This design was run with a modified .lib file in place of the original IHP SG13G2 PDK's. Gate delays, capacitances and power were changed (see the excerpt below), so these are not the results of the original IHP SG13G2. The PDK's .lef, .gds and wire RC files are unchanged.

### src/rtl/wb_port_arbiter_if.sv
// -----------------------------------------------------------------------------
// wb_port_arbiter_if
// Bundles the writeback request handshake and the two register-file write
// ports used by wb_port_arbiter.
//
//   req_valid_i  [N_REQ]         per-requester writeback request
//   req_rd_i     [N_REQ*5]       destination register, requester k at [5k+4:5k]
//   req_value_i  [N_REQ*DATA_W]  writeback data, requester k at slice k
//   req_sid_i    [N_REQ*SID_W]   scoreboard id, requester k at slice k
//   req_ready_o  [N_REQ]         combinational accept (transfer = valid & ready)
//   inst0_wb_*   write port 0 (valid/rd/value/sid), registered
//   inst1_wb_*   write port 1 (valid/rd/value/sid), registered
//
// Modports: slave = arbiter side, master = requester / regfile side.
// -----------------------------------------------------------------------------
interface wb_port_arbiter_if #(
   parameter int N_REQ  = 4,
   parameter int DATA_W = 64,
   parameter int SID_W  = 4
);
   logic [N_REQ-1:0]        req_valid_i;
   logic [N_REQ*5-1:0]      req_rd_i;
   logic [N_REQ*DATA_W-1:0] req_value_i;
   logic [N_REQ*SID_W-1:0]  req_sid_i;
   logic [N_REQ-1:0]        req_ready_o;

   logic                    inst0_wb_valid_o;
   logic [4:0]              inst0_wb_rd_o;
   logic [DATA_W-1:0]       inst0_wb_value_o;
   logic [SID_W-1:0]        inst0_wb_sid_o;

   logic                    inst1_wb_valid_o;
   logic [4:0]              inst1_wb_rd_o;
   logic [DATA_W-1:0]       inst1_wb_value_o;
   logic [SID_W-1:0]        inst1_wb_sid_o;

   modport slave (
      input  req_valid_i, req_rd_i, req_value_i, req_sid_i,
      output req_ready_o,
      output inst0_wb_valid_o, inst0_wb_rd_o, inst0_wb_value_o, inst0_wb_sid_o,
      output inst1_wb_valid_o, inst1_wb_rd_o, inst1_wb_value_o, inst1_wb_sid_o
   );

   modport master (
      output req_valid_i, req_rd_i, req_value_i, req_sid_i,
      input  req_ready_o,
      input  inst0_wb_valid_o, inst0_wb_rd_o, inst0_wb_value_o, inst0_wb_sid_o,
      input  inst1_wb_valid_o, inst1_wb_rd_o, inst1_wb_value_o, inst1_wb_sid_o
   );
endinterface

### src/rtl/wb_port_arbiter.sv
// -----------------------------------------------------------------------------
// wb_port_arbiter
// Shares the two register-file write ports between N_REQ writeback
// requesters. Up to two requests are granted per cycle in round-robin order,
// never two writes to the same rd; writes to x0 are accepted without using a
// port. Granted writes appear on the registered port outputs one cycle later.
//
// Ports:
//   clk       in   clock, rising edge
//   rst       in   asynchronous, active-high reset
//   io_wb     slave modport of wb_port_arbiter_if (requests + write ports)
//   rr_ptr_o  out  current round-robin start index
// -----------------------------------------------------------------------------
module wb_port_arbiter #(
   parameter int N_REQ  = 4,
   parameter int DATA_W = 64,
   parameter int SID_W  = 4
) (
   input  logic                       clk,
   input  logic                       rst,
   wb_port_arbiter_if.slave           io_wb,
   output logic [$clog2(N_REQ)-1:0]   rr_ptr_o
);

   localparam int PTR_W = $clog2(N_REQ);

   // Index of the i-th requester visited when the scan starts at base.
   function automatic logic [PTR_W-1:0] scan_idx(input logic [PTR_W-1:0] base,
                                                 input int offset);
      int sum;
      sum = int'(base) + offset;
      if (sum >= N_REQ) sum = sum - N_REQ;
      return PTR_W'(sum);
   endfunction

   // Successor of idx, wrapping at N_REQ (which need not be a power of two).
   function automatic logic [PTR_W-1:0] wrap_inc(input logic [PTR_W-1:0] idx);
      return (int'(idx) == N_REQ - 1) ? '0 : PTR_W'(int'(idx) + 1);
   endfunction

   // Per-requester views of the packed request buses
   logic [4:0]        w_req_rd    [N_REQ];
   logic [DATA_W-1:0] w_req_value [N_REQ];
   logic [SID_W-1:0]  w_req_sid   [N_REQ];

   always_comb begin
      for (int k = 0; k < N_REQ; k++) begin
         w_req_rd[k]    = io_wb.req_rd_i[5*k +: 5];
         w_req_value[k] = io_wb.req_value_i[DATA_W*k +: DATA_W];
         w_req_sid[k]   = io_wb.req_sid_i[SID_W*k +: SID_W];
      end
   end

   logic [PTR_W-1:0]  r_rr_ptr;
   logic [N_REQ-1:0]  w_ready;
   logic              w_p0_hit;
   logic [PTR_W-1:0]  w_p0_idx;
   logic              w_p1_hit;
   logic [PTR_W-1:0]  w_p1_idx;
   logic [PTR_W-1:0]  w_idx;

   // Round-robin scan: x0 writes are simply accepted, the first real write
   // takes port 0, the next one with a different rd takes port 1.
   always_comb begin
      // NOTE: every signal gets a default before any conditional assignment,
      // otherwise a path that skips the assignment would infer a latch.
      w_ready  = '0;
      w_p0_hit = 1'b0;
      w_p0_idx = '0;
      w_p1_hit = 1'b0;
      w_p1_idx = '0;
      w_idx    = '0;
      // ready must stay low during reset, so the whole scan is gated by rst
      if (!rst) begin
         for (int i = 0; i < N_REQ; i++) begin
            w_idx = scan_idx(r_rr_ptr, i);
            if (io_wb.req_valid_i[w_idx]) begin
               if (w_req_rd[w_idx] == 5'd0) begin
                  w_ready[w_idx] = 1'b1;
               end else if (!w_p0_hit) begin
                  w_p0_hit       = 1'b1;
                  w_p0_idx       = w_idx;
                  w_ready[w_idx] = 1'b1;
               end else if (!w_p1_hit && (w_req_rd[w_idx] != w_req_rd[w_p0_idx])) begin
                  // same-rd candidates are skipped and retry next cycle
                  w_p1_hit       = 1'b1;
                  w_p1_idx       = w_idx;
                  w_ready[w_idx] = 1'b1;
               end
            end
         end
      end
   end

   assign io_wb.req_ready_o = w_ready;

   logic              r_wb0_valid;
   logic [4:0]        r_wb0_rd;
   logic [DATA_W-1:0] r_wb0_value;
   logic [SID_W-1:0]  r_wb0_sid;
   logic              r_wb1_valid;
   logic [4:0]        r_wb1_rd;
   logic [DATA_W-1:0] r_wb1_value;
   logic [SID_W-1:0]  r_wb1_sid;

   // NOTE: sequential state uses non-blocking assignments so every register
   // samples the pre-edge values regardless of statement order.
   always_ff @(posedge clk or posedge rst) begin
      if (rst) begin
         // an in-flight write is dropped along with everything else
         r_rr_ptr    <= '0;
         r_wb0_valid <= 1'b0;
         r_wb0_rd    <= '0;
         r_wb0_value <= '0;
         r_wb0_sid   <= '0;
         r_wb1_valid <= 1'b0;
         r_wb1_rd    <= '0;
         r_wb1_value <= '0;
         r_wb1_sid   <= '0;
      end else begin
         r_wb0_valid <= w_p0_hit;
         r_wb1_valid <= w_p1_hit;
         // data fields keep their last values when no write is issued
         if (w_p0_hit) begin
            r_wb0_rd    <= w_req_rd[w_p0_idx];
            r_wb0_value <= w_req_value[w_p0_idx];
            r_wb0_sid   <= w_req_sid[w_p0_idx];
         end
         if (w_p1_hit) begin
            r_wb1_rd    <= w_req_rd[w_p1_idx];
            r_wb1_value <= w_req_value[w_p1_idx];
            r_wb1_sid   <= w_req_sid[w_p1_idx];
         end
         // restart after the last real grant; x0-only cycles leave it alone
         if (w_p1_hit) begin
            r_rr_ptr <= wrap_inc(w_p1_idx);
         end else if (w_p0_hit) begin
            r_rr_ptr <= wrap_inc(w_p0_idx);
         end
      end
   end

   assign io_wb.inst0_wb_valid_o = r_wb0_valid;
   assign io_wb.inst0_wb_rd_o    = r_wb0_rd;
   assign io_wb.inst0_wb_value_o = r_wb0_value;
   assign io_wb.inst0_wb_sid_o   = r_wb0_sid;
   assign io_wb.inst1_wb_valid_o = r_wb1_valid;
   assign io_wb.inst1_wb_rd_o    = r_wb1_rd;
   assign io_wb.inst1_wb_value_o = r_wb1_value;
   assign io_wb.inst1_wb_sid_o   = r_wb1_sid;
   assign rr_ptr_o               = r_rr_ptr;

endmodule
### src/flat_wrapper.sv
// flat-port wrapper written by rule: the top's interface ports become plain ports
module wb_port_arbiter_flat 
#(
   parameter int N_REQ  = 4,
   parameter int DATA_W = 64,
   parameter int SID_W  = 4
)
  (clk, rst, rr_ptr_o, io_wb_req_valid_i, io_wb_req_rd_i, io_wb_req_value_i, io_wb_req_sid_i, io_wb_req_ready_o, io_wb_inst0_wb_valid_o, io_wb_inst0_wb_rd_o, io_wb_inst0_wb_value_o, io_wb_inst0_wb_sid_o, io_wb_inst1_wb_valid_o, io_wb_inst1_wb_rd_o, io_wb_inst1_wb_value_o, io_wb_inst1_wb_sid_o);
  wb_port_arbiter_if #(.N_REQ(N_REQ), .DATA_W(DATA_W), .SID_W(SID_W)) io_wb_i ();
  input  logic clk;
  input  logic rst;
  output logic [$clog2(N_REQ)-1:0] rr_ptr_o;
  input wire logic [$bits(io_wb_i.req_valid_i)-1:0] io_wb_req_valid_i;
  input wire logic [$bits(io_wb_i.req_rd_i)-1:0] io_wb_req_rd_i;
  input wire logic [$bits(io_wb_i.req_value_i)-1:0] io_wb_req_value_i;
  input wire logic [$bits(io_wb_i.req_sid_i)-1:0] io_wb_req_sid_i;
  output wire logic [$bits(io_wb_i.req_ready_o)-1:0] io_wb_req_ready_o;
  output wire logic [$bits(io_wb_i.inst0_wb_valid_o)-1:0] io_wb_inst0_wb_valid_o;
  output wire logic [$bits(io_wb_i.inst0_wb_rd_o)-1:0] io_wb_inst0_wb_rd_o;
  output wire logic [$bits(io_wb_i.inst0_wb_value_o)-1:0] io_wb_inst0_wb_value_o;
  output wire logic [$bits(io_wb_i.inst0_wb_sid_o)-1:0] io_wb_inst0_wb_sid_o;
  output wire logic [$bits(io_wb_i.inst1_wb_valid_o)-1:0] io_wb_inst1_wb_valid_o;
  output wire logic [$bits(io_wb_i.inst1_wb_rd_o)-1:0] io_wb_inst1_wb_rd_o;
  output wire logic [$bits(io_wb_i.inst1_wb_value_o)-1:0] io_wb_inst1_wb_value_o;
  output wire logic [$bits(io_wb_i.inst1_wb_sid_o)-1:0] io_wb_inst1_wb_sid_o;
  assign io_wb_i.req_valid_i = io_wb_req_valid_i;
  assign io_wb_i.req_rd_i = io_wb_req_rd_i;
  assign io_wb_i.req_value_i = io_wb_req_value_i;
  assign io_wb_i.req_sid_i = io_wb_req_sid_i;
  assign io_wb_req_ready_o = io_wb_i.req_ready_o;
  assign io_wb_inst0_wb_valid_o = io_wb_i.inst0_wb_valid_o;
  assign io_wb_inst0_wb_rd_o = io_wb_i.inst0_wb_rd_o;
  assign io_wb_inst0_wb_value_o = io_wb_i.inst0_wb_value_o;
  assign io_wb_inst0_wb_sid_o = io_wb_i.inst0_wb_sid_o;
  assign io_wb_inst1_wb_valid_o = io_wb_i.inst1_wb_valid_o;
  assign io_wb_inst1_wb_rd_o = io_wb_i.inst1_wb_rd_o;
  assign io_wb_inst1_wb_value_o = io_wb_i.inst1_wb_value_o;
  assign io_wb_inst1_wb_sid_o = io_wb_i.inst1_wb_sid_o;
  wb_port_arbiter #(.N_REQ(N_REQ), .DATA_W(DATA_W), .SID_W(SID_W)) u_core (.clk(clk), .rst(rst), .io_wb(io_wb_i), .rr_ptr_o(rr_ptr_o));
endmodule
### config.mk
export PLATFORM = ihp-sg13g2
export DESIGN_NAME = wb_port_arbiter_flat
export DESIGN_NICKNAME = d
export VERILOG_FILES = /design/src/rtl/wb_port_arbiter_if.sv /design/src/rtl/wb_port_arbiter.sv /design/src/flat_wrapper.sv
export SDC_FILE = /design/constraint.sdc
export NUM_CORES = 1
export LEC_CHECK = 0
export ABC_CLOCK_PERIOD_IN_PS = 5600
export BUFFER_PORTS_ARGS = -buffer_cell sg13g2_buf_4
export CORE_ASPECT_RATIO = 1.1
export CORE_MARGIN = 20
export CORE_UTILIZATION = 40
export CTS_CLUSTER_SIZE = 6
export DETAILED_ROUTE_END_ITERATION = 8
export LIB_FILES = /design/modified/sg13g2_stdcell_typ_1p20V_25C.lib
export PLACE_DENSITY = 0.76
export SLEW_MARGIN = 25
export SYNTH_ARGS = -nofsm -noshare
export SYNTH_HDL_FRONTEND = slang
export SYNTH_SLANG_ARGS = --single-unit
export TNS_END_PERCENT = 10
### constraint.sdc
create_clock -name clk -period 5.6 [get_ports clk]
set_input_delay 1.12 -clock clk [delete_from_list [all_inputs] [get_ports clk]]
set_output_delay 1.12 -clock clk [all_outputs]
set_load 0.005 [all_outputs]
### ihp-sg13g2_excerpts/config.mk
# From ihp-sg13g2/config.mk (excerpt)
# A value set with ?= is a default, which the design's own settings replace.
export DONT_USE_CELLS += \
sg13g2_lgcp_1 \
sg13g2_sighold \
sg13g2_slgcp_1 \
sg13g2_dfrbp_2
export CORE_MARGIN ?= 17.5
export PLACE_DENSITY ?= 0.65
export MIN_ROUTING_LAYER    ?= Metal2
export MAX_ROUTING_LAYER    ?= Metal5
### ihp-sg13g2_excerpts/tech.lef
# From ihp-sg13g2/lef/sg13g2_tech.lef (excerpt)
LAYER Metal1
  TYPE ROUTING ;
  DIRECTION HORIZONTAL ;
  PITCH 0.42 ;
  WIDTH 0.16 ;
END Metal1
LAYER Metal2
  TYPE ROUTING ;
  DIRECTION VERTICAL ;
  PITCH 0.48 ;
  WIDTH 0.20 ;
END Metal2
LAYER Metal3
  TYPE ROUTING ;
  DIRECTION HORIZONTAL ;
  PITCH 0.42 ;
  WIDTH 0.20 ;
END Metal3
LAYER Metal4
  TYPE ROUTING ;
  DIRECTION VERTICAL ;
  PITCH 0.48 ;
  WIDTH 0.20 ;
END Metal4
LAYER Metal5
  TYPE ROUTING ;
  DIRECTION HORIZONTAL ;
  PITCH 0.42 ;
  WIDTH 0.20 ;
END Metal5
# From ihp-sg13g2/lef/sg13g2_stdcell.lef (excerpt)
SITE CoreSite
  CLASS CORE ;
  SIZE 0.48 BY 3.78 ;
END CoreSite
### ihp-sg13g2_excerpts/setRC.tcl
# From ihp-sg13g2/setRC.tcl (excerpt)
# kohm/um and pF/um, for estimates until the routed wires are extracted.
set_layer_rc -layer Metal2 -resistance 2.53519E-03 -capacitance 1.69121E-04
set_layer_rc -layer Metal3 -resistance 1.54329E-03 -capacitance 1.82832E-04
set_layer_rc -layer Metal4 -resistance 6.31424E-04 -capacitance 1.66454E-04
set_layer_rc -layer Metal5 -resistance 6.84051E-04 -capacitance 8.57431E-05
set_wire_rc -signal -resistance 2.07259E-03 -capacitance 1.73072E-04
set_wire_rc -clock -resistance 2.48603E-03 -capacitance 1.44812E-04
### ihp-sg13g2_excerpts/modified/cells.lib
/* modified .lib: these are not the original PDK's values */
/* An excerpt, not the whole library; the values are the modified ones that the flow read. It holds,
   for a selection of cell families, the type with the most total area after synthesis of the first
   run. Some cells of the worst setup path after layout of the first run are included. Delay tables
   are given for some arcs of that path, cut to the rows and columns near its slews and loads. Of an
   arc's conditions, only those that set its delay on the path are kept. The other tables are
   samples, cut to their first index points. Everything else is left out. */
/* /design/modified/sg13g2_stdcell_typ_1p20V_25C.lib (modified) */
library (sg13g2_stdcell_typ_1p20V_25C) {
  delay_model : table_lookup;
  capacitive_load_unit (1,pf);
  leakage_power_unit : "1pW";
  time_unit : "1ns";
  voltage_unit : "1V";
  nom_voltage : 1.2;
  power_lut_template (POWER_7x7ds1) {
    variable_1 : input_transition_time;
    variable_2 : total_output_net_capacitance;
  }
  lu_table_template (TIMING_DELAY_7x7ds1) {
    variable_1 : input_net_transition;
    variable_2 : total_output_net_capacitance;
  }
  power_lut_template (passive_POWER_7x1ds1) {
    variable_1 : input_transition_time;
  }
  cell (sg13g2_a22oi_1) {
    area : 10.8486;
    cell_leakage_power : 173.581;
    pin (Y) {
      direction : "output";
      function : "!((A1*A2)+(B1*B2))";
      timing () {
        related_pin : "A1";
        timing_sense : negative_unate;
        timing_type : combinational;
        when : "(A2 * B1)";
        cell_rise (TIMING_DELAY_7x7ds1) {
          index_1 ("0.0186, 0.0966");
          index_2 ("0.001, 0.0234");
          values ( \
            "0.045964, 0.157717", \
            "0.0697238, 0.186028" \
          );
        }
      }
    }
    pin (A1) {
      direction : "input";
      capacitance : 0.00276221;
    }
    pin (A2) {
      direction : "input";
      capacitance : 0.00275516;
    }
    pin (B1) {
      direction : "input";
      capacitance : 0.0027037;
    }
    pin (B2) {
      direction : "input";
      capacitance : 0.0026837;
    }
  }
  cell (sg13g2_and2_1) {
    area : 9.072;
    cell_leakage_power : 100.455;
    pin (X) {
      direction : "output";
      function : "(A*B)";
    }
    pin (A) {
      direction : "input";
      capacitance : 0.00213575;
    }
    pin (B) {
      direction : "input";
      capacitance : 0.00213034;
    }
  }
  cell (sg13g2_and4_1) {
    area : 14.5152;
    pin (X) {
      direction : "output";
      function : "(A*B*C*D)";
      timing () {
        related_pin : "D";
        timing_sense : positive_unate;
        timing_type : combinational;
        cell_rise (TIMING_DELAY_7x7ds1) {
          index_1 ("0.0186, 0.0966");
          index_2 ("0.001, 0.0234");
          values ( \
            "0.199727, 0.318196", \
            "0.239695, 0.358713" \
          );
        }
      }
    }
    pin (A) {
      direction : "input";
      capacitance : 0.00199061;
    }
    pin (B) {
      direction : "input";
      capacitance : 0.00209646;
    }
    pin (C) {
      direction : "input";
      capacitance : 0.0020926;
    }
    pin (D) {
      direction : "input";
      capacitance : 0.00209929;
    }
  }
  cell (sg13g2_buf_1) {
    area : 7.2576;
    cell_leakage_power : 90.4599;
    pin (X) {
      direction : "output";
      function : "A";
    }
    pin (A) {
      direction : "input";
      capacitance : 0.00239919;
    }
  }
  cell (sg13g2_buf_4) {
    area : 14.5152;
    pin (X) {
      direction : "output";
      function : "A";
      timing () {
        related_pin : "A";
        timing_sense : positive_unate;
        timing_type : combinational;
        cell_fall (TIMING_DELAY_7x7ds1) {
          index_1 ("0.0186, 0.0966");
          index_2 ("0.001, 0.0936, 0.156");
          values ( \
            "0.0749335, 0.151975, 0.194471", \
            "0.119814, 0.198066, 0.24075" \
          );
        }
      }
    }
    pin (A) {
      direction : "input";
      capacitance : 0.00392428;
    }
  }
  cell (sg13g2_dfrbpq_1) {
    area : 48.9888;
    cell_leakage_power : 627.935;
    pin (Q) {
      direction : "output";
      function : "IQ";
      timing () {
        related_pin : "CLK";
        timing_sense : non_unate;
        timing_type : rising_edge;
        cell_rise (TIMING_DELAY_7x7ds1) {
          index_1 ("0.0186, 0.0966");
          index_2 ("0.039, 0.0648, 0.108");
          values ( \
            "0.256926, 0.32664, 0.442595", \
            "0.29404, 0.363407, 0.479439" \
          );
        }
      }
    }
    pin (CLK) {
      direction : "input";
      capacitance : 0.00246502;
      internal_power () {
        rise_power (passive_POWER_7x1ds1) {
          index_1 ("0.0186, 0.0966, 0.174");
          values ( \
            "0.00640714, 0.00618309, 0.0061984" \
          );
        }
      }
    }
    pin (D) {
      direction : "input";
      capacitance : 0.00126346;
    }
    pin (RESET_B) {
      direction : "input";
      capacitance : 0.00452713;
    }
    ff (IQ,IQN) {
      clear : "RESET_B'";
      clocked_on : "CLK";
      next_state : "D";
    }
  }
  cell (sg13g2_inv_1) {
    area : 5.4432;
    cell_leakage_power : 47.8824;
    pin (Y) {
      direction : "output";
      function : "!(A)";
      timing () {
        related_pin : "A";
        timing_sense : negative_unate;
        timing_type : combinational;
        cell_rise (TIMING_DELAY_7x7ds1) {
          index_1 ("0.0186, 0.0966, 0.174");
          index_2 ("0.001, 0.0234");
          values ( \
            "0.0195365, 0.0806521", \
            "0.0378417, 0.12101", \
            "0.0469863, 0.152978" \
          );
        }
      }
    }
    pin (A) {
      direction : "input";
      capacitance : 0.00217926;
    }
  }
  cell (sg13g2_mux2_1) {
    area : 18.144;
    cell_leakage_power : 169.974;
    pin (X) {
      direction : "output";
      function : "(!S*A0)+(S*A1)";
      timing () {
        related_pin : "A1";
        timing_sense : positive_unate;
        timing_type : combinational;
        cell_rise (TIMING_DELAY_7x7ds1) {
          index_1 ("0.0186, 0.0966, 0.174, 0.3294");
          index_2 ("0.001, 0.0234");
          values ( \
            "0.0717579, 0.142767", \
            "0.103674, 0.176269", \
            "0.125073, 0.200119", \
            "0.155344, 0.235651" \
          );
        }
      }
      internal_power () {
        related_pin : "S";
        rise_power (POWER_7x7ds1) {
          index_1 ("0.0186, 0.0966");
          index_2 ("0.001, 0.0234");
          values ( \
            "0.00698911, 0.00728217", \
            "0.00691878, 0.00719698" \
          );
        }
      }
    }
    pin (A0) {
      direction : "input";
      capacitance : 0.00239127;
    }
    pin (A1) {
      direction : "input";
      capacitance : 0.00248076;
    }
    pin (S) {
      direction : "input";
      capacitance : 0.00434327;
    }
  }
  cell (sg13g2_nand2_1) {
    area : 7.2576;
    cell_leakage_power : 65.8089;
    pin (Y) {
      direction : "output";
      function : "!(A*B)";
      timing () {
        related_pin : "A";
        timing_sense : negative_unate;
        timing_type : combinational;
        cell_rise (TIMING_DELAY_7x7ds1) {
          index_1 ("0.0186, 0.0966, 0.174");
          index_2 ("0.001, 0.0234");
          values ( \
            "0.0204462, 0.0781743", \
            "0.039335, 0.116562", \
            "0.0487614, 0.146977" \
          );
        }
      }
      internal_power () {
        related_pin : "B";
        rise_power (POWER_7x7ds1) {
          index_1 ("0.0186, 0.0966, 0.174");
          index_2 ("0.001, 0.0234, 0.039");
          values ( \
            "0.00107416, 0.00115541, 0.00114182", \
            "0.000990158, 0.00108045, 0.00108331", \
            "0.00105422, 0.00104649, 0.00106692" \
          );
        }
      }
    }
    pin (A) {
      direction : "input";
      capacitance : 0.00251076;
    }
    pin (B) {
      direction : "input";
      capacitance : 0.00259096;
    }
  }
  cell (sg13g2_nor2_1) {
    area : 7.2576;
    cell_leakage_power : 80.4358;
    pin (Y) {
      direction : "output";
      function : "!(A+B)";
      timing () {
        related_pin : "B";
        timing_sense : negative_unate;
        timing_type : combinational;
        cell_fall (TIMING_DELAY_7x7ds1) {
          index_1 ("0.0966, 0.174");
          index_2 ("0.001, 0.0234");
          values ( \
            "0.0419006, 0.116188", \
            "0.0529073, 0.149532" \
          );
        }
      }
    }
    pin (A) {
      direction : "input";
      capacitance : 0.0022197;
    }
    pin (B) {
      direction : "input";
      capacitance : 0.00213091;
    }
  }
  cell (sg13g2_o21ai_1) {
    area : 9.072;
    cell_leakage_power : 75.984;
    pin (Y) {
      direction : "output";
      function : "!((A1+A2)*B1)";
      timing () {
        related_pin : "A1";
        timing_sense : negative_unate;
        timing_type : combinational;
        cell_rise (TIMING_DELAY_7x7ds1) {
          index_1 ("0.0186, 0.0966");
          index_2 ("0.001, 0.0234");
          values ( \
            "0.062831, 0.210209", \
            "0.0896274, 0.24067" \
          );
        }
      }
    }
    pin (A1) {
      direction : "input";
      capacitance : 0.00269724;
    }
    pin (A2) {
      direction : "input";
      capacitance : 0.00267248;
    }
    pin (B1) {
      direction : "input";
      capacitance : 0.0025677;
    }
  }
  cell (sg13g2_or2_1) {
    area : 9.072;
    cell_leakage_power : 76.9797;
    pin (X) {
      direction : "output";
      function : "(A+B)";
    }
    pin (A) {
      direction : "input";
      capacitance : 0.00195031;
    }
    pin (B) {
      direction : "input";
      capacitance : 0.00181472;
    }
  }
  cell (sg13g2_or4_1) {
    area : 14.5152;
    pin (X) {
      direction : "output";
      function : "(A+B+C+D)";
      timing () {
        related_pin : "B";
        timing_sense : positive_unate;
        timing_type : combinational;
        cell_fall (TIMING_DELAY_7x7ds1) {
          index_1 ("0.0186, 0.0966, 0.174");
          index_2 ("0.001, 0.0234");
          values ( \
            "0.241162, 0.356783", \
            "0.276442, 0.392272", \
            "0.302784, 0.419425" \
          );
        }
      }
    }
    pin (A) {
      direction : "input";
      capacitance : 0.0020444;
    }
    pin (B) {
      direction : "input";
      capacitance : 0.00197275;
    }
    pin (C) {
      direction : "input";
      capacitance : 0.00194687;
    }
    pin (D) {
      direction : "input";
      capacitance : 0.00188201;
    }
  }
  cell (sg13g2_xnor2_1) {
    area : 14.5152;
    cell_leakage_power : 194.767;
    pin (Y) {
      direction : "output";
      function : "!(A^B)";
      timing () {
        related_pin : "A";
        timing_sense : non_unate;
        timing_type : combinational;
        cell_rise (TIMING_DELAY_7x7ds1) {
          index_1 ("0.0186, 0.0966");
          index_2 ("0.001, 0.0234, 0.039");
          values ( \
            "0.055484, 0.190143, 0.281874", \
            "0.0835766, 0.222955, 0.315057" \
          );
        }
      }
    }
    pin (A) {
      direction : "input";
      capacitance : 0.00494718;
    }
    pin (B) {
      direction : "input";
      capacitance : 0.00447771;
    }
  }
}
# results with the modified .lib
# ---- Yosys cells after proc, flatten, opt, wreduce, memory -nomap -nowiden
# Index checks and enable logic that the tools add are counted.
dict set report word_totals {
  regBits 150
  in_bits 298
  output_inout_bits 154
}
dict set report op_classes {
  n_addsub 9
  n_lt_le_gt_ge 21
  n_eq_ne 5
  n_mux 139
  n_bitwise 12
  n_reduce_logical 13
}
# op count
set ops {}
lappend ops {{64-bit binary-select mux with 2-bit select} 2}
lappend ops {{64-bit 2-to-1 mux} 4}
lappend ops {{5-bit binary-select mux with 2-bit select} 9}
lappend ops {{5-bit 2-to-1 mux} 18}
lappend ops {{4-bit 2-to-1 mux} 21}
lappend ops {{2-bit 2-to-1 mux} 40}
lappend ops {{3-bit greater-or-equal comparator (second input constant)} 12}
lappend ops {{1-bit 2-to-1 mux} 35}
lappend ops {{2-bit NOT with 3-bit output} 9}
lappend ops {{5-bit zero test} 4}
lappend ops {{4-bit binary-select mux with 2-bit select} 2}
lappend ops {{5-bit != test} 3}
lappend ops {{2-bit by 3-bit less-than comparator with 1-bit output (second input constant)} 4}
lappend ops {{4-bit bitwise OR} 3}
lappend ops {{1-bit binary-select mux with 2-bit select} 4}
lappend ops {{1-bit demux with 2-bit select} 4}
lappend ops {{2-bit by 1-bit greater-or-equal comparator with 1-bit output (second input constant)} 4}
lappend ops {{2-bit by 1-bit subtractor with 2-bit output (second input constant)} 4}
lappend ops {{2-bit by 2-bit adder with 3-bit output (second input constant)} 2}
lappend ops {{1-bit logical AND} 6}
lappend ops {{2-bit by 1-bit adder with 2-bit output (second input constant)} 2}
lappend ops {{2-bit by 1-bit equality test with 1-bit output (second input constant)} 2}
lappend ops {{2-bit by 1-bit adder with 3-bit output (second input constant)} 1}
lappend ops {{2-bit by 3-bit greater-or-equal comparator with 1-bit output (second input constant)} 1}
lappend ops {{2 further kinds} 3}

# ---- Longest topological paths before layout
# Gate-level depths: netlist of the first run.
dict set report depth {
  depth_word 39
  depth_mapped 24
  depth_no_buf 14
}

# ---- Worst setup path after synthesis of the first run
# No wires, ideal clock.
dict set report synth_path {
  path_type {input -> output}
  start {input io_wb_req_rd_i[11]}
  end {output io_wb_req_ready_o[0]}
  arrival_time_ns 3.366
  required_time_ns 4.480
  slack_ns 1.114
  cell_stages 19
  path_buffers 5
  path_cell_list {buf_4 > or2_1 > or4_1 > a21o_1 > buf_2 > and4_1 > or4_1 > buf_4 > mux4_1 > xnor2_1 > and3_1 > buf_2 > nand2_1 > o21ai_1 > and2_1 > buf_1 > a21oi_1 > o21ai_1 > a21oi_1}
}
dict set report synth_via {
  elab_chain_len 31
  elab_cells_between_ends 82
  classes_between {eq/ne: 3; mux: 66; bitwise: 5; reduce/logical: 8}
}
# element line_no
set synth_rtl {}
lappend synth_rtl {{start, declared} flat_wrapper.sv:14} ;# input wire logic [$bits(io_wb_i.req_rd_i)-1:0] io_wb_req_rd_i;
lappend synth_rtl {{5-bit binary-select mux with 2-bit select} wb_port_arbiter.sv:78} ;# if (w_req_rd[w_idx] == 5'd0) begin
lappend synth_rtl {{5-bit 2-to-1 mux (implied by the code) (2 in series)} wb_port_arbiter.sv:78}
lappend synth_rtl {{5-bit zero test} wb_port_arbiter.sv:78}
lappend synth_rtl {{2-bit 2-to-1 mux} wb_port_arbiter.sv:78}
lappend synth_rtl {{2-bit 2-to-1 mux} wb_port_arbiter.sv:77} ;# if (io_wb.req_valid_i[w_idx]) begin
lappend synth_rtl {{2-bit 2-to-1 mux} wb_port_arbiter.sv:74} ;# if (!rst) begin
lappend synth_rtl {{2-bit NOT with 3-bit output (implied by the code)} wb_port_arbiter.sv:84} ;# end else if (!w_p1_hit && (w_req_rd[w_idx] != w_req_rd[w_p0_idx])) begin
lappend synth_rtl {{5-bit binary-select mux with 2-bit select} wb_port_arbiter.sv:84}
lappend synth_rtl {{[... 14 more ...]} --}
lappend synth_rtl {{1-bit 2-to-1 mux} wb_port_arbiter.sv:74}
lappend synth_rtl {{1-bit zero test} wb_port_arbiter.sv:84}
lappend synth_rtl {{1-bit logical AND} wb_port_arbiter.sv:84}
lappend synth_rtl {{4-bit 2-to-1 mux} wb_port_arbiter.sv:84}
lappend synth_rtl {{4-bit 2-to-1 mux} wb_port_arbiter.sv:80} ;# end else if (!w_p0_hit) begin
lappend synth_rtl {{4-bit 2-to-1 mux} wb_port_arbiter.sv:78}
lappend synth_rtl {{4-bit 2-to-1 mux (*)} wb_port_arbiter.sv:77}
lappend synth_rtl {{4-bit 2-to-1 mux (*)} wb_port_arbiter.sv:74}
lappend synth_rtl {{end, declared} flat_wrapper.sv:17} ;# output wire logic [$bits(io_wb_i.req_ready_o)-1:0] io_wb_req_ready_o;
# Mark *: on every way between the ends. The rest lies on a longest branch, timed or not. The select of a mux whose other input is x is not followed.

# ---- Worst setup path in the final report of the first run
dict set report layout_path {
  start {register u_core.r_rr_ptr[0], in the netlist u_core.rr_ptr_o[0]}
  end {output io_wb_req_ready_o[2]}
}
dict set report layout_via {
  elab_chain_len 35
  elab_cells_between_ends 136
  classes_between {add/sub: 7; order compare: 12; eq/ne: 3; mux: 92; bitwise: 10; reduce/logical: 12}
}
# element line_no
set layout_rtl {}
lappend layout_rtl {{start, declared} wb_port_arbiter.sv:54} ;# logic [PTR_W-1:0] r_rr_ptr;
lappend layout_rtl {{start signal, assigned} wb_port_arbiter.sv:136} ;# r_rr_ptr <= wrap_inc(w_p1_idx);
lappend layout_rtl {{start signal, assigned} wb_port_arbiter.sv:138} ;# r_rr_ptr <= wrap_inc(w_p0_idx);
lappend layout_rtl {{2-bit by 3-bit greater-or-equal comparator with 1-bit output or 2-bit by 1-bit subtractor with 2-bit output (tied branches)} wb_port_arbiter.sv:32} ;# if (sum >= N_REQ) sum = sum - N_REQ;
lappend layout_rtl {{2-bit 2-to-1 mux} wb_port_arbiter.sv:32}
lappend layout_rtl {{2-bit 2-to-1 mux} wb_port_arbiter.sv:74}
lappend layout_rtl {{2-bit NOT with 3-bit output (implied by the code)} wb_port_arbiter.sv:78}
lappend layout_rtl {{5-bit binary-select mux with 2-bit select} wb_port_arbiter.sv:78}
lappend layout_rtl {{5-bit 2-to-1 mux (implied by the code) (2 in series)} wb_port_arbiter.sv:78}
lappend layout_rtl {{5-bit zero test} wb_port_arbiter.sv:78}
lappend layout_rtl {{2-bit 2-to-1 mux} wb_port_arbiter.sv:78}
lappend layout_rtl {{[... 18 more ...]} --}
lappend layout_rtl {{1-bit 2-to-1 mux} wb_port_arbiter.sv:74}
lappend layout_rtl {{1-bit zero test} wb_port_arbiter.sv:84}
lappend layout_rtl {{1-bit logical AND} wb_port_arbiter.sv:84}
lappend layout_rtl {{4-bit 2-to-1 mux} wb_port_arbiter.sv:84}
lappend layout_rtl {{4-bit 2-to-1 mux} wb_port_arbiter.sv:80}
lappend layout_rtl {{4-bit 2-to-1 mux} wb_port_arbiter.sv:78}
lappend layout_rtl {{4-bit 2-to-1 mux (*)} wb_port_arbiter.sv:77}
lappend layout_rtl {{4-bit 2-to-1 mux (*)} wb_port_arbiter.sv:74}
# Marked as above.

# ---- Use of the excerpt's cells after synthesis of the first run
# lib_cell count area_um2
set synth_cells_by_type {}
lappend synth_cells_by_type {dfrbpq_1 150 7348.3}
lappend synth_cells_by_type {mux2_1 240 4354.6}
lappend synth_cells_by_type {nand2_1 390 2830.5}
lappend synth_cells_by_type {o21ai_1 173 1569.5}
lappend synth_cells_by_type {a22oi_1 80 867.9}
lappend synth_cells_by_type {buf_1 76 551.6}
lappend synth_cells_by_type {buf_4 20 290.3}
lappend synth_cells_by_type {xnor2_1 9 130.6}
lappend synth_cells_by_type {nor2_1 17 123.4}
lappend synth_cells_by_type {and2_1 13 117.9}
lappend synth_cells_by_type {or2_1 12 108.9}
lappend synth_cells_by_type {or4_1 6 87.1}
lappend synth_cells_by_type {inv_1 15 81.6}
lappend synth_cells_by_type {and4_1 2 29.0}
lappend synth_cells_by_type {{other types (21)} 228 3329.4}
lappend synth_cells_by_type {{all cells} 1431 21820.6}

# ---- Cell delays on the worst setup path of the routed design of the first run
# Loads are pin plus wire capacitance. Wire resistance can move a delay away from a plain table lookup.
dict set report layout_path_start {
  path_type {register -> output}
  launch_clock_arrival_ns 0.4646
}
# lib_cell arc edges input_wire_delay_ns input_slew_ns fanout load_cap_pF cell_delay_ns t_out_ns
set layout_path_arcs {}
lappend layout_path_arcs {dfrbpq_1 {CLK -> Q} {rise -> rise} 0.0000 0.0335 7 0.0578 0.3136 0.7782}
lappend layout_path_arcs {buf_1 {A -> X} {rise -> rise} 0.0008 0.2311 7 0.0552 0.3242 1.1032}
lappend layout_path_arcs {buf_1 {A -> X} {rise -> rise} 0.0011 0.2753 8 0.0449 0.3013 1.4057}
lappend layout_path_arcs {buf_1 {A -> X} {rise -> rise} 0.0011 0.2263 6 0.0490 0.3030 1.7098}
lappend layout_path_arcs {mux4_1 {S1 -> X} {rise -> fall} 0.0007 0.2456 2 0.0118 0.2084 1.9189}
lappend layout_path_arcs {or4_1 {B -> X} {fall -> fall} 0.0001 0.0647 2 0.0126 0.3221 2.2412}
lappend layout_path_arcs {o21ai_1 {A2 -> Y} {fall -> rise} 0.0002 0.0960 3 0.0106 0.1486 2.3900}
lappend layout_path_arcs {mux2_1 {A1 -> X} {rise -> rise} 0.0001 0.1330 1 0.0033 0.1213 2.5114}
lappend layout_path_arcs {o21ai_1 {A2 -> Y} {rise -> fall} 0.0000 0.0362 2 0.0082 0.0711 2.5825}
lappend layout_path_arcs {buf_1 {A -> X} {fall -> fall} 0.0001 0.0642 8 0.0541 0.2352 2.8178}
lappend layout_path_arcs {mux2_1 {S -> X} {fall -> rise} 0.0009 0.2057 1 0.0075 0.1898 3.0085}
lappend layout_path_arcs {mux2_1 {S -> X} {rise -> fall} 0.0001 0.0512 1 0.0068 0.1646 3.1732}
lappend layout_path_arcs {a22oi_1 {A1 -> Y} {fall -> rise} 0.0001 0.0441 1 0.0059 0.0783 3.2515}
lappend layout_path_arcs {and4_1 {D -> X} {rise -> rise} 0.0001 0.0755 4 0.0186 0.3220 3.5736}
lappend layout_path_arcs {nor2_1 {B -> Y} {rise -> fall} 0.0005 0.1408 1 0.0030 0.0561 3.6302}
lappend layout_path_arcs {nor2_1 {A -> Y} {fall -> rise} 0.0000 0.0572 4 0.0189 0.1563 3.7865}
lappend layout_path_arcs {nor2_1 {B -> Y} {rise -> fall} 0.0003 0.1650 1 0.0037 0.0628 3.8496}
lappend layout_path_arcs {o21ai_1 {A1 -> Y} {fall -> rise} 0.0000 0.0459 1 0.0057 0.1032 3.9528}
lappend layout_path_arcs {a21oi_1 {A1 -> Y} {rise -> fall} 0.0001 0.0887 1 0.0051 0.0725 4.0254}
lappend layout_path_arcs {buf_4 {A -> X} {fall -> fall} 0.0000 0.0508 1 0.0079 0.0992 4.1247}
dict set report layout_path_end {
  arrival_time_ns 4.1248
  required_time_ns 4.4800
  slack_ns 0.3552
}

# results with the modified .lib
==> results of run 1 <==
## layout by cell type, fill, tap and decap left out, types with 22 or more instances in the layout
| cell | synthesis | final |
|---|---|---|
| nand2_1 | 390 | 390 |
| buf_4 | 20 | 454 |
| a22oi_1 | 80 | 80 |
| o21ai_1 | 173 | 173 |
| mux2_1 | 240 | 240 |
| dfrbpq_1 | 150 | 150 |
| mux4_1 | 22 | 22 |
| nand3_1 | 84 | 84 |
| buf_1 | 76 | 185 |
| buf_8 | 15 | 34 |
## final cells by class
class / count / area share (%)
multi-input combinational: 1111 / 42.34
clock buffer: 59 / 5.383
sequential: 150 / 24.80
timing repair buffer: 651 / 27.19
inverter: 15 / 0.2756
## how the worst max path moves through the flow
stage                                 to  cells after the start  slack [ns]
finish              io_wb_req_ready_o[2]                     19        0.36
global route        io_wb_req_ready_o[3]                     18        0.11
CTS                 io_wb_req_ready_o[2]                     19        0.42
detailed placement  io_wb_req_ready_o[2]                     18        0.58
global placement    io_wb_req_ready_o[1]                     17        0.67
floorplan           io_wb_req_ready_o[0]                     19        1.11
## flip-flops by register name, indices dropped and copies added, names as in the netlist
register / cells
u_core.io_wb.inst0_wb_sid_o: 4
u_core.io_wb.inst1_wb_sid_o: 4
u_core.io_wb.inst0_wb_rd_o: 5
u_core.io_wb.inst1_wb_value_o: 64
u_core.rr_ptr_o: 2
u_core.io_wb.inst1_wb_valid_o: 1
u_core.io_wb.inst0_wb_valid_o: 1
u_core.io_wb.inst0_wb_value_o: 64
u_core.io_wb.inst1_wb_rd_o: 5
## worst max-delay path: cells and delay by family, from the launching register on
family | cells | cell delay, ns
buffers and inverters | 5 | 1.26
AND/OR/NAND/NOR | 5 | 0.92
multiplexers | 4 | 0.68
AO/OA/AOI/OAI | 5 | 0.47
flip-flops | 1 | 0.31
## cells by family after synthesis
group	share of synthesized area (%)
buffers and inverters	8.847
XOR/XNOR	0.7982
multiplexers	23.80
flip-flops	33.68
AND/OR/NAND/NOR	20.18
AO/OA/AOI/OAI	12.70
## metrics by stage
stage               std cells  utilization, %  hold WS, ns  power [uW]  setup WS [ns]
floorplan                1431               -       0.2524        4064          1.114
global placement         1927           52.14       0.2565        5383         0.6715
detailed placement       1927           52.14       0.2606        5470         0.5824
CTS                      1986           55.10       0.2695        6735         0.4245
global route             1986           55.10       0.2832        7198         0.1075
finish                   1986           55.10       0.2686        6736         0.3552
## layer usage
metal   GRT usage [%]  up-vias
Metal1              -     6236
Metal2          28.88     6030
Metal3          19.05      588
Metal4         0.5965        2
Metal5              0        -
## power by group through the flow
| stage | combinational [uW] | clock [uW] | sequential, uW |
|---|---|---|---|
| finish | 3980 | 1250 | 1510 |
| global route | 4340 | 1310 | 1550 |
| CTS | 3970 | 1260 | 1510 |
| detailed placement | 3960 | 0 | 1510 |
| global placement | 3880 | 0 | 1510 |
| floorplan | 2610 | 0 | 1450 |
==> summary.md, run 1 <==
| Metric | Value |
|---|---|
| Routed Metal2 length | `34,200 um` |
| Synth top cells by count | `390 x nand2_1, 240 x mux2_1, 173 x o21ai_1, 150 x dfrbpq_1, 84 x nand3_1` |
| Worst EP required | `4.48 ns` |
| TAP cells | `0` |
| Count leader, synth | `nand2_1` |
| DR WL Metal4 | `3917 um` |
| Sink Count | `150` |
| Resize count post-CTS | `0` |
| Clock Tree Buf Depth | `3` |
| Synth Instances | `1,431` |
| Static Leak | `1.628 uW` |
| Clock Latency Late Sink | `0.46 ns` |
| H-tree levels | `5` |
| Crit-path cells | `buf_1, buf_1, buf_1, mux4_1, or4_1, o21ai_1, mux2_1, o21ai_1, buf_1, mux2_1, mux2_1, a22oi_1, and4_1, nor2_1, nor2_1, nor2_1, o21ai_1, a21oi_1, buf_4` |
| CP max-delay cell | `buf_1` |
| Fin crit share | `93.66%` |
| RR Startpoint | `u_core.rr_ptr_o[0]$_DFFE_PP0P_` |
| Die Area | `74,870 um2` |
| Final-layout fill cell count | `2,915` |
| Register area | `7348 um2` |
| Hold Crit Class | `flop to flop` |
| Logic gate share of total power | `59.1%` |
| Num CTS Buffers | `49` |
| Die Width | `262.7 um` |
| Seq/Total Area, Yosys | `33.68%` |
| Dpl hpwl | `58,190 um` |
| Hold endpoint | `u_core.io_wb.inst0_wb_value_o[15]$_DFFE_PP0P_` |
| Hold bufs inserted after CTS | `0` |
| First-pass GRT wire length | `101,000 um` |
| Crit Path Category | `flop to primary output` |
| Setup bufs post-CTS | `0` |
| Initial DRC count | `777` |
| DRT Pass-1 Iters | `5` |
| Vias per cell | `6.473` |
| Slew Viols, Final | `0` |
| Pin count of the biggest net entering global routing | `17` |
| Multi-input gate area | `12,540 um2` |
| Placeable Area | `53,760 um2` |
| Hold Crit Depth | `2` |
| CP most frequent cell | `buf_1` |
| Largest cells by area after synthesis | `dfrbpq_1 34%, mux2_1 20%, nand2_1 13%` |
| Syn-to-layout area delta | `35.75%` |
| CP arrival | `4.12 ns` |
| Clk pin slew, worst setup/hold paths | `0.03 ns` |
| Slew headroom | `82.86%` |
| Fmax | `0.1907 GHz` |
| I/O pin total | `452` |
| Root buffer cell | `buf_8` |
| Starting Density | `40.59%` |
| Hold Vio Cnt, Final | `0` |
| Initial antenna violation count | `0` |
| Worst Clk Skew | `0.005912 ns` |
| Hold Startpoint | `u_core.io_wb.inst0_wb_value_o[15]$_DFFE_PP0P_` |
| Slew @ Worst Pin | `0.4299 ns` |
| Mapped cell area | `21,820 um2` |
| Vias | `12,856` |
| Ratio of cells with drive above 1 in the final layout | `26.79%` |
| Global-route usage over all layers | `11.86%` |
| Clock power share | `18.5%` |
| Crit end category | `primary output` |
| Violated checks | `max-fanout violations` |
| Synthesized area per cell | `15.25 um2` |
| Startpoint type of the worst setup path | `flop` |
| Int Pwr | `4040 uW` |
| Switching Fraction | `40.00%` |
| Die span in y | `285.0 um` |
| Nets | `2,276` |
| I/O Buffers | `451` |
| Max_cap viols | `0` |
| Placer Congestion | `0.6302` |
| Uppermost routed layer | `Metal5` |
| CP max stage delay | `0.32 ns` |
| Min Tclk post-route | `5.245 ns` |
| Synth top area share | `33.68%` |
| CP Max Fanout | `8` |
| R2r setup slk | `1.01 ns` |
| Peak supply drop | `7583 uV` |
| Setup crit start | `u_core.rr_ptr_o[0]$_DFFE_PP0P_` |
| GR Overflow Total | `0` |
| Detailed-route wire length | `69,300 um` |
| Net Switching | `2695 uW` |
| Yosys reg bits | `150` |
| Number of global-route vias before repair | `13,115` |
| Reg power frac | `22.4%` |
| Number of distinct library cells after synthesis | `35` |
| Yosys top cell by area | `dfrbpq_1` |
| # diodes | `0` |
| Ys Warns | `1` |
| Finish-stage setup viols | `0` |
| Row Count | `64` |
| Setup TNS | `0 ns` |
| FF-to-FF path depth | `21` |
| Placement Cell Area | `28,030 um2` |
| PwrDens | `227.4 nW/um2` |
| Post-DRT Antenna Nets | `0` |
| Syn Nets | `1,729` |
| Metal3 WL | `31,150 um` |
| CTS tree | `built` |
| DRC violations left | `0` |
| WL per Instance | `34.89 um` |
| FF-to-FF End | `u_core.io_wb.inst1_wb_value_o[22]$_DFFE_PP0P_` |
| Design Area, Final | `29,630 um2` |
| RSZ-0062 raised after global routing | `no` |
| Max-fanout violation count | `1` |
| Synth Flop Type | `dfrbpq_1` |
| Status | `complete, but fails checks` |
No activity file was read; power rests on OpenSTA's default activity.
==> inputs of run 2 (changes only) <==
--- a/config.mk
+++ b/config.mk
@@ -6,10 +6,11 @@
 export NUM_CORES = 1
 export LEC_CHECK = 0
 export ABC_CLOCK_PERIOD_IN_PS = 5600
-export BUFFER_PORTS_ARGS = -buffer_cell sg13g2_buf_4
+export BUFFER_PORTS_ARGS = -buffer_cell sg13g2_buf_2
 export CORE_ASPECT_RATIO = 1.1
 export CORE_MARGIN = 20
 export CORE_UTILIZATION = 40
+export CTS_BUF_LIST = sg13g2_buf_2
 export CTS_CLUSTER_SIZE = 6
 export DETAILED_ROUTE_END_ITERATION = 8
 export LIB_FILES = /design/modified/sg13g2_stdcell_typ_1p20V_25C.lib
# results with the modified .lib
==> summary.md, run 2 (same netlist as run 1, synthesis figures left out) <==
| Metric | Value |
|---|---|
| Hold bufs inserted after CTS | `0 (unchanged)` |
| Dpl ws | `0.5049 ns (was 0.5824 ns)` |
| Sink Count | `150 (unchanged)` |
| Detailed-route wire length | `67,740 um (was 69,300 um)` |
| Clock Latency Late Sink | `0.58 ns (was 0.46 ns)` |
| Die Width | `262.7 um (unchanged)` |
| WL per Instance | `34.16 um (was 34.89 um)` |
| Finished Core Util | `48.49% (was 55.10%)` |
| FF-to-FF path depth | `20 (was 21)` |
| Root buffer cell | `buf_2 (was buf_8)` |
| DRC violations left | `0 (unchanged)` |
| Max-fanout violation count | `1 (unchanged)` |
| Startpoint type of the worst setup path | `flop (unchanged)` |
| Vias per cell | `6.543 (was 6.473)` |
| Crit Path Category | `flop to primary output (unchanged)` |
| Nets | `2,273 (was 2,276)` |
| Fin crit share | `92.76% (was 93.66%)` |
| # diodes | `0 (unchanged)` |
| Pin count of the biggest net entering global routing | `17 (unchanged)` |
| I/O Buffers | `451 (unchanged)` |
| I/O pin total | `452 (unchanged)` |
| CP Max Fanout | `8 (unchanged)` |
| Placer Congestion | `0.6456 (was 0.6302)` |
| Setup TNS | `0 ns (unchanged)` |
| Starting Density | `40.59% (unchanged)` |
| Post-DRT Antenna Nets | `0 (unchanged)` |
| Hold Crit Class | `flop to flop (unchanged)` |
| Clock Tree Buf Depth | `3 (unchanged)` |
| Row Count | `64 (unchanged)` |
| Syn-to-layout area delta | `19.45% (was 35.75%)` |
| Static Leak | `1.751 uW (was 1.628 uW)` |
| Fmax | `0.1925 GHz (was 0.1907 GHz)` |
| Slew Viols, Final | `0 (unchanged)` |
| Violated checks | `max-fanout violations (unchanged)` |
| DRT Pass-1 Iters | `5 (unchanged)` |
| Initial DRC count | `915 (was 777)` |
| Status | `complete, but fails checks (unchanged)` |
| Min Tclk post-route | `5.194 ns (was 5.245 ns)` |
| TAP cells | `0 (unchanged)` |
| Design Power | `5650 uW (was 6736 uW)` |
| Number of global-route vias before repair | `13,035 (was 13,115)` |
| Resize count post-CTS | `0 (unchanged)` |
| Num CTS Buffers | `49 (unchanged)` |
| Hold Vio Cnt, Final | `0 (unchanged)` |
| Setup bufs post-CTS | `0 (unchanged)` |
| Initial antenna violation count | `0 (unchanged)` |
| Dpl hpwl | `56,510 um (was 58,190 um)` |
| Worst EP required | `4.48 ns (about the same)` |
| Most frequent cells in the layout | `519 x buf_2, 390 x nand2_1, 240 x mux2_1, 185 x buf_1, 173 x o21ai_1 (was 454 x buf_4, 390 x nand2_1, 240 x mux2_1, 185 x buf_1, 173 x o21ai_1)` |
| Max_cap viols | `0 (unchanged)` |
| First-pass GRT wire length | `98,140 um (was 101,000 um)` |
| Placeable Area | `53,760 um2 (unchanged)` |
| Global-route usage over all layers | `11.44% (was 11.86%)` |
| CP arrival | `4.07 ns (was 4.12 ns)` |
| Crit end category | `primary output (unchanged)` |
| Vias | `12,974 (was 12,856)` |
| Peak supply drop | `4513 uV (was 7583 uV)` |
| Commonest non-fill, non-tap cell in the layout | `buf_2 (was buf_4)` |
| Die Area | `74,870 um2 (unchanged)` |
| Setup WS post-layout | `0.4055 ns (was 0.3552 ns)` |
| RSZ-0062 raised after global routing | `no (unchanged)` |
| H-tree levels | `5 (unchanged)` |
| GR Overflow Total | `0 (unchanged)` |
| Hold Crit Depth | `2 (unchanged)` |
| Die span in y | `285.0 um (unchanged)` |
| Finish-stage setup viols | `0 (unchanged)` |
| Slew headroom | `84.71% (was 82.86%)` |
| Slew @ Worst Pin | `0.3833 ns (was 0.4299 ns)` |
| CTS tree | `built (unchanged)` |
| Worst Clk Skew | `0.02692 ns (was 0.005912 ns)` |
| PwrDens | `216.7 nW/um2 (was 227.4 nW/um2)` |
| Ratio of cells with drive above 1 in the final layout | `26.68% (was 26.79%)` |
| Clk pin slew, worst setup/hold paths | `0.09 ns (was 0.03 ns)` |
==> run 2: cell types whose count changed in the layout (fill, tap and decap cells not counted) <==
cell,previous run,this run
buf_4,454,3
buf_2,21,519
buf_8,34,0
buf_16,16,0
==> run 2: critical path: stages, from the launching register on <==
cell	delay, ns
dfrbpq_1	0.31
buf_1	0.32
buf_2	0.27
mux4_1	0.20
or2_1	0.19
o21ai_1	0.26
mux2_1	0.22
o21ai_1	0.19
buf_1	0.25
mux2_1	0.20
mux2_1	0.12
a22oi_1	0.08
and4_1	0.34
nor2_1	0.06
nor2_1	0.15
nor2_1	0.06
o21ai_1	0.10
a21oi_1	0.07
buf_2	0.10
==> run 2: final cells by class <==
type / count / area (um2)
sequential: 150 / 7348
fill: 3200 / 27700
clock buffer: 59 / 535.2
timing repair buffer: 648 / 5559
inverter: 15 / 81.65
multi-input combinational: 1111 / 12540
==> run 2: final timing paths <==
check                                                               from                                       endpoint  slack, ns
max in group asynchronous                                            rst  u_core.io_wb.inst0_wb_value_o[21]$_DFFE_PP0P_       2.73
hold reg to reg            u_core.io_wb.inst0_wb_value_o[49]$_DFFE_PP0P_  u_core.io_wb.inst0_wb_value_o[49]$_DFFE_PP0P_       0.28
setup reg to reg                          u_core.rr_ptr_o[0]$_DFFE_PP0P_  u_core.io_wb.inst1_wb_value_o[36]$_DFFE_PP0P_       1.19
hold / removal             u_core.io_wb.inst0_wb_value_o[49]$_DFFE_PP0P_  u_core.io_wb.inst0_wb_value_o[49]$_DFFE_PP0P_       0.28
min in group asynchronous                                            rst      u_core.io_wb.inst0_wb_rd_o[0]$_DFFE_PP0P_       0.97
setup / recovery                          u_core.rr_ptr_o[0]$_DFFE_PP0P_                           io_wb_req_ready_o[3]       0.41
==> run 2: per-stage QoR <==
step | instance area [um2] | hold slack, ns | instances
2_1_floorplan | 21820 | 0.2524 | 1431
3_3_place_gp | 25530 | 0.2549 | 1924
3_5_place_dp | 25530 | 0.2583 | 1924
4_1_cts | 26070 | 0.2777 | 1983
5_1_grt | 26070 | 0.2932 | 1983
6_report | 26070 | 0.2757 | 1983
==> run 2: layer usage <==
layer,GRT usage (%),vias up,wire length [um]
Metal1,-,6220,-
Metal2,27.65,6137,32950
Metal3,18.64,607,30850
Metal4,0.4517,10,3852
Metal5,0,-,81
==> run 2: power breakdown <==
part	switching, uW	internal (uW)	total, uW
combinational	2050	1610	3670
sequential	223	1280	1510
clock	272	202	476
==> inputs of run 3 (changes only) <==
--- a/config.mk
+++ b/config.mk
@@ -10,7 +10,7 @@
 export CORE_ASPECT_RATIO = 1.1
 export CORE_MARGIN = 20
 export CORE_UTILIZATION = 40
-export CTS_BUF_LIST = sg13g2_buf_2
+export CTS_BUF_LIST = sg13g2_buf_16
 export CTS_CLUSTER_SIZE = 6
 export DETAILED_ROUTE_END_ITERATION = 8
 export LIB_FILES = /design/modified/sg13g2_stdcell_typ_1p20V_25C.lib
# results with the modified .lib
==> summary.md, run 3 (same netlist as run 1, synthesis figures left out) <==
| Metric | Value |
|---|---|
| Status | `complete, but fails checks (unchanged)` |
| Violated checks | `max-fanout violations (unchanged)` |
| FF-to-FF End | `u_core.io_wb.inst1_wb_value_o[32]$_DFFE_PP0P_ (was u_core.io_wb.inst1_wb_value_o[36]$_DFFE_PP0P_)` |
| Clk pin slew, worst setup/hold paths | `0.02 ns (was 0.09 ns)` |
| R2r setup slk | `1.11 ns (was 1.19 ns)` |
| Max_cap viols | `0 (unchanged)` |
| Final-layout fill cell count | `3,051 (was 3,200)` |
| Resize count post-CTS | `0 (unchanged)` |
| H-tree levels | `5 (unchanged)` |
| Design Power | `6904 uW (was 5650 uW)` |
| Hold Crit Class | `flop to flop (unchanged)` |
| I/O Buffers | `451 (unchanged)` |
| Multi-input gate area | `12,540 um2 (unchanged)` |
| Crit end category | `primary output (unchanged)` |
| Static Leak | `1.699 uW (was 1.751 uW)` |
| Nets | `2,273 (unchanged)` |
| Worst EP required | `4.48 ns (about the same)` |
| Min Tclk post-route | `5.188 ns (was 5.194 ns)` |
| Pin count of the biggest net entering global routing | `17 (unchanged)` |
| Most frequent cells in the layout | `459 x buf_2, 390 x nand2_1, 240 x mux2_1, 186 x buf_1, 173 x o21ai_1 (was 519 x buf_2, 390 x nand2_1, 240 x mux2_1, 185 x buf_1, 173 x o21ai_1)` |
| Crit Path Category | `primary input to primary output (was flop to primary output)` |
| Finished Core Util | `51.72% (was 48.49%)` |
| Placer Congestion | `0.6456 (unchanged)` |
| DRC violations left | `0 (unchanged)` |
| Initial antenna violation count | `0 (unchanged)` |
| Design Area, Final | `27,810 um2 (was 26,070 um2)` |
| Register area | `7348 um2 (unchanged)` |
| Hold Vio Cnt, Final | `0 (unchanged)` |
| Vias per cell | `6.545 (was 6.543)` |
| Clock Latency Late Sink | `0.36 ns (was 0.58 ns)` |
| # diodes | `0 (unchanged)` |
| Syn-to-layout area delta | `27.43% (was 19.45%)` |
| Hold endpoint | `u_core.io_wb.inst0_wb_value_o[30]$_DFFE_PP0P_ (was u_core.io_wb.inst0_wb_value_o[49]$_DFFE_PP0P_)` |
| RR Startpoint | `u_core.rr_ptr_o[0]$_DFFE_PP0P_ (unchanged)` |
| Crit-path cells | `buf_2, buf_1, mux4_1, or2_1, o21ai_1, mux2_1, o21ai_1, buf_1, mux2_1, mux2_1, a22oi_1, and4_1, nor2_1, nor2_1, nor2_1, o21ai_1, a21oi_1, buf_2 (was buf_1, buf_2, mux4_1, or2_1, o21ai_1, mux2_1, o21ai_1, buf_1, mux2_1, mux2_1, a22oi_1, and4_1, nor2_1, nor2_1, nor2_1, o21ai_1, a21oi_1, buf_2)` |
| Post-DRT Antenna Nets | `0 (unchanged)` |
| CP arrival | `4.07 ns (about the same)` |
| CTS tree | `built (unchanged)` |
| Finish-stage setup viols | `0 (unchanged)` |
| Setup TNS | `0 ns (unchanged)` |
| FF-to-FF path depth | `20 (unchanged)` |
| First-pass GRT wire length | `98,730 um (was 98,140 um)` |
| Initial DRC count | `963 (was 915)` |
| Number of global-route vias before repair | `13,066 (was 13,035)` |
| Row Count | `64 (unchanged)` |
| CP max-delay cell | `and4_1 (unchanged)` |
| TAP cells | `0 (unchanged)` |
| Fin crit share | `92.65% (was 92.76%)` |
| Die Area | `74,870 um2 (unchanged)` |
| PwrDens | `248.3 nW/um2 (was 216.7 nW/um2)` |
| DRT Pass-1 Iters | `5 (unchanged)` |
| Global-route usage over all layers | `11.53% (was 11.44%)` |
| CP Max Fanout | `7 (was 8)` |
| Worst Clk Skew | `0.004614 ns (was 0.02692 ns)` |
| Sink Count | `150 (unchanged)` |
| Ratio of cells with drive above 1 in the final layout | `26.12% (was 26.68%)` |
| Num CTS Buffers | `49 (unchanged)` |
| Die Width | `262.7 um (unchanged)` |
| Placement Cell Area | `25,530 um2 (unchanged)` |
| CP delay by family, top | `multiplexers (was buffers and inverters)` |
| Root buffer cell | `buf_16 (was buf_2)` |
| Hold Crit Depth | `2 (unchanged)` |
| Slew headroom | `84.17% (was 84.71%)` |
| Die span in y | `285.0 um (unchanged)` |
| Peak supply drop | `4463 uV (was 4513 uV)` |
| Starting Density | `40.59% (unchanged)` |
| Startpoint type of the worst setup path | `primary input (was flop)` |
| I/O pin total | `452 (unchanged)` |
| WL per Instance | `34.46 um (was 34.16 um)` |
| Buffers and inverters on the worst path | `4 (unchanged)` |
| Fmax | `0.1927 GHz (was 0.1925 GHz)` |
| Dpl hpwl | `56,510 um (unchanged)` |
| Worst hold margin | `0.2641 ns (was 0.2757 ns)` |
| Slew Viols, Final | `0 (unchanged)` |
| Slew @ Worst Pin | `0.3969 ns (was 0.3833 ns)` |
| Commonest non-fill, non-tap cell in the layout | `buf_2 (unchanged)` |
| Hold bufs inserted after CTS | `0 (unchanged)` |
| Clock Tree Buf Depth | `3 (unchanged)` |
| Max-fanout violation count | `1 (unchanged)` |
| Detailed-route wire length | `68,340 um (was 67,740 um)` |
| GR Overflow Total | `0 (unchanged)` |
| RSZ-0062 raised after global routing | `no (unchanged)` |
| Placeable Area | `53,760 um2 (unchanged)` |
| CP max stage delay | `0.33 ns (was 0.34 ns)` |
| Setup bufs post-CTS | `0 (unchanged)` |
| Hold Startpoint | `u_core.io_wb.inst0_wb_value_o[30]$_DFFE_PP0P_ (was u_core.io_wb.inst0_wb_value_o[49]$_DFFE_PP0P_)` |
| Vias | `12,978 (was 12,974)` |
run 3: cell types whose count changed in the layout (fill, tap and decap cells not counted):
cell and change:
buf_2 -60, buf_16 +49, buf_1 +1, inv_1 +10
run 3: power breakdown:
part | switching, uW | total (uW) | internal [uW]
combinational | 2070 | 3680 | 1610
sequential | 223 | 1520 | 1300
clock | 460 | 1710 | 1250
total | 2750 | 6900 | 4150
run 3: layer usage:
metal	up-vias	share of wire, %	GRT usage (%)	wire (um)
Metal5	-	0.088	0	60
Metal4	10	5.3	0.4865	3623
Metal3	594	45	18.67	30920
Metal2	6134	49	27.97	33740
Metal1	6240	-	-	-
run 3: final cells by class:
type | instances | area share [%]
multi-input combinational | 1111 | 45.11
timing repair buffer | 648 | 19.98
inverter | 15 | 0.2936
clock buffer | 49 | 7.992
sequential | 150 | 26.42
clock inverter | 10 | 0.1957
run 3: worst max path at each step:
| stage | startpoint | to | slack, ns | cells past startpoint |
|---|---|---|---|---|
| final | io_wb_req_rd_i[5] | io_wb_req_ready_o[3] | 0.41 | 18 |
| after floorplan | io_wb_req_rd_i[11] | io_wb_req_ready_o[0] | 1.11 | 19 |
| after global placement | io_wb_req_rd_i[5] | io_wb_req_ready_o[3] | 0.66 | 17 |
| after CTS | io_wb_req_rd_i[5] | io_wb_req_ready_o[3] | 0.49 | 18 |
| after global routing | io_wb_req_rd_i[5] | io_wb_req_ready_o[3] | 0.21 | 18 |
| after detailed placement | io_wb_req_rd_i[5] | io_wb_req_ready_o[3] | 0.50 | 18 |
run 3: stage by stage:
stage | instances | setup WS [ns]
2_1_floorplan | 1431 | 1.114
3_3_place_gp | 1924 | 0.6640
3_5_place_dp | 1924 | 0.5049
4_1_cts | 1983 | 0.4929
5_1_grt | 1983 | 0.2135
6_report | 1983 | 0.4116
run 3: tightest hold or removal path: cells and delay by family (launching register included):
family          cells  cell delay [ns]
flops               1             0.17
simple gates        1             0.03
compound gates      1             0.03
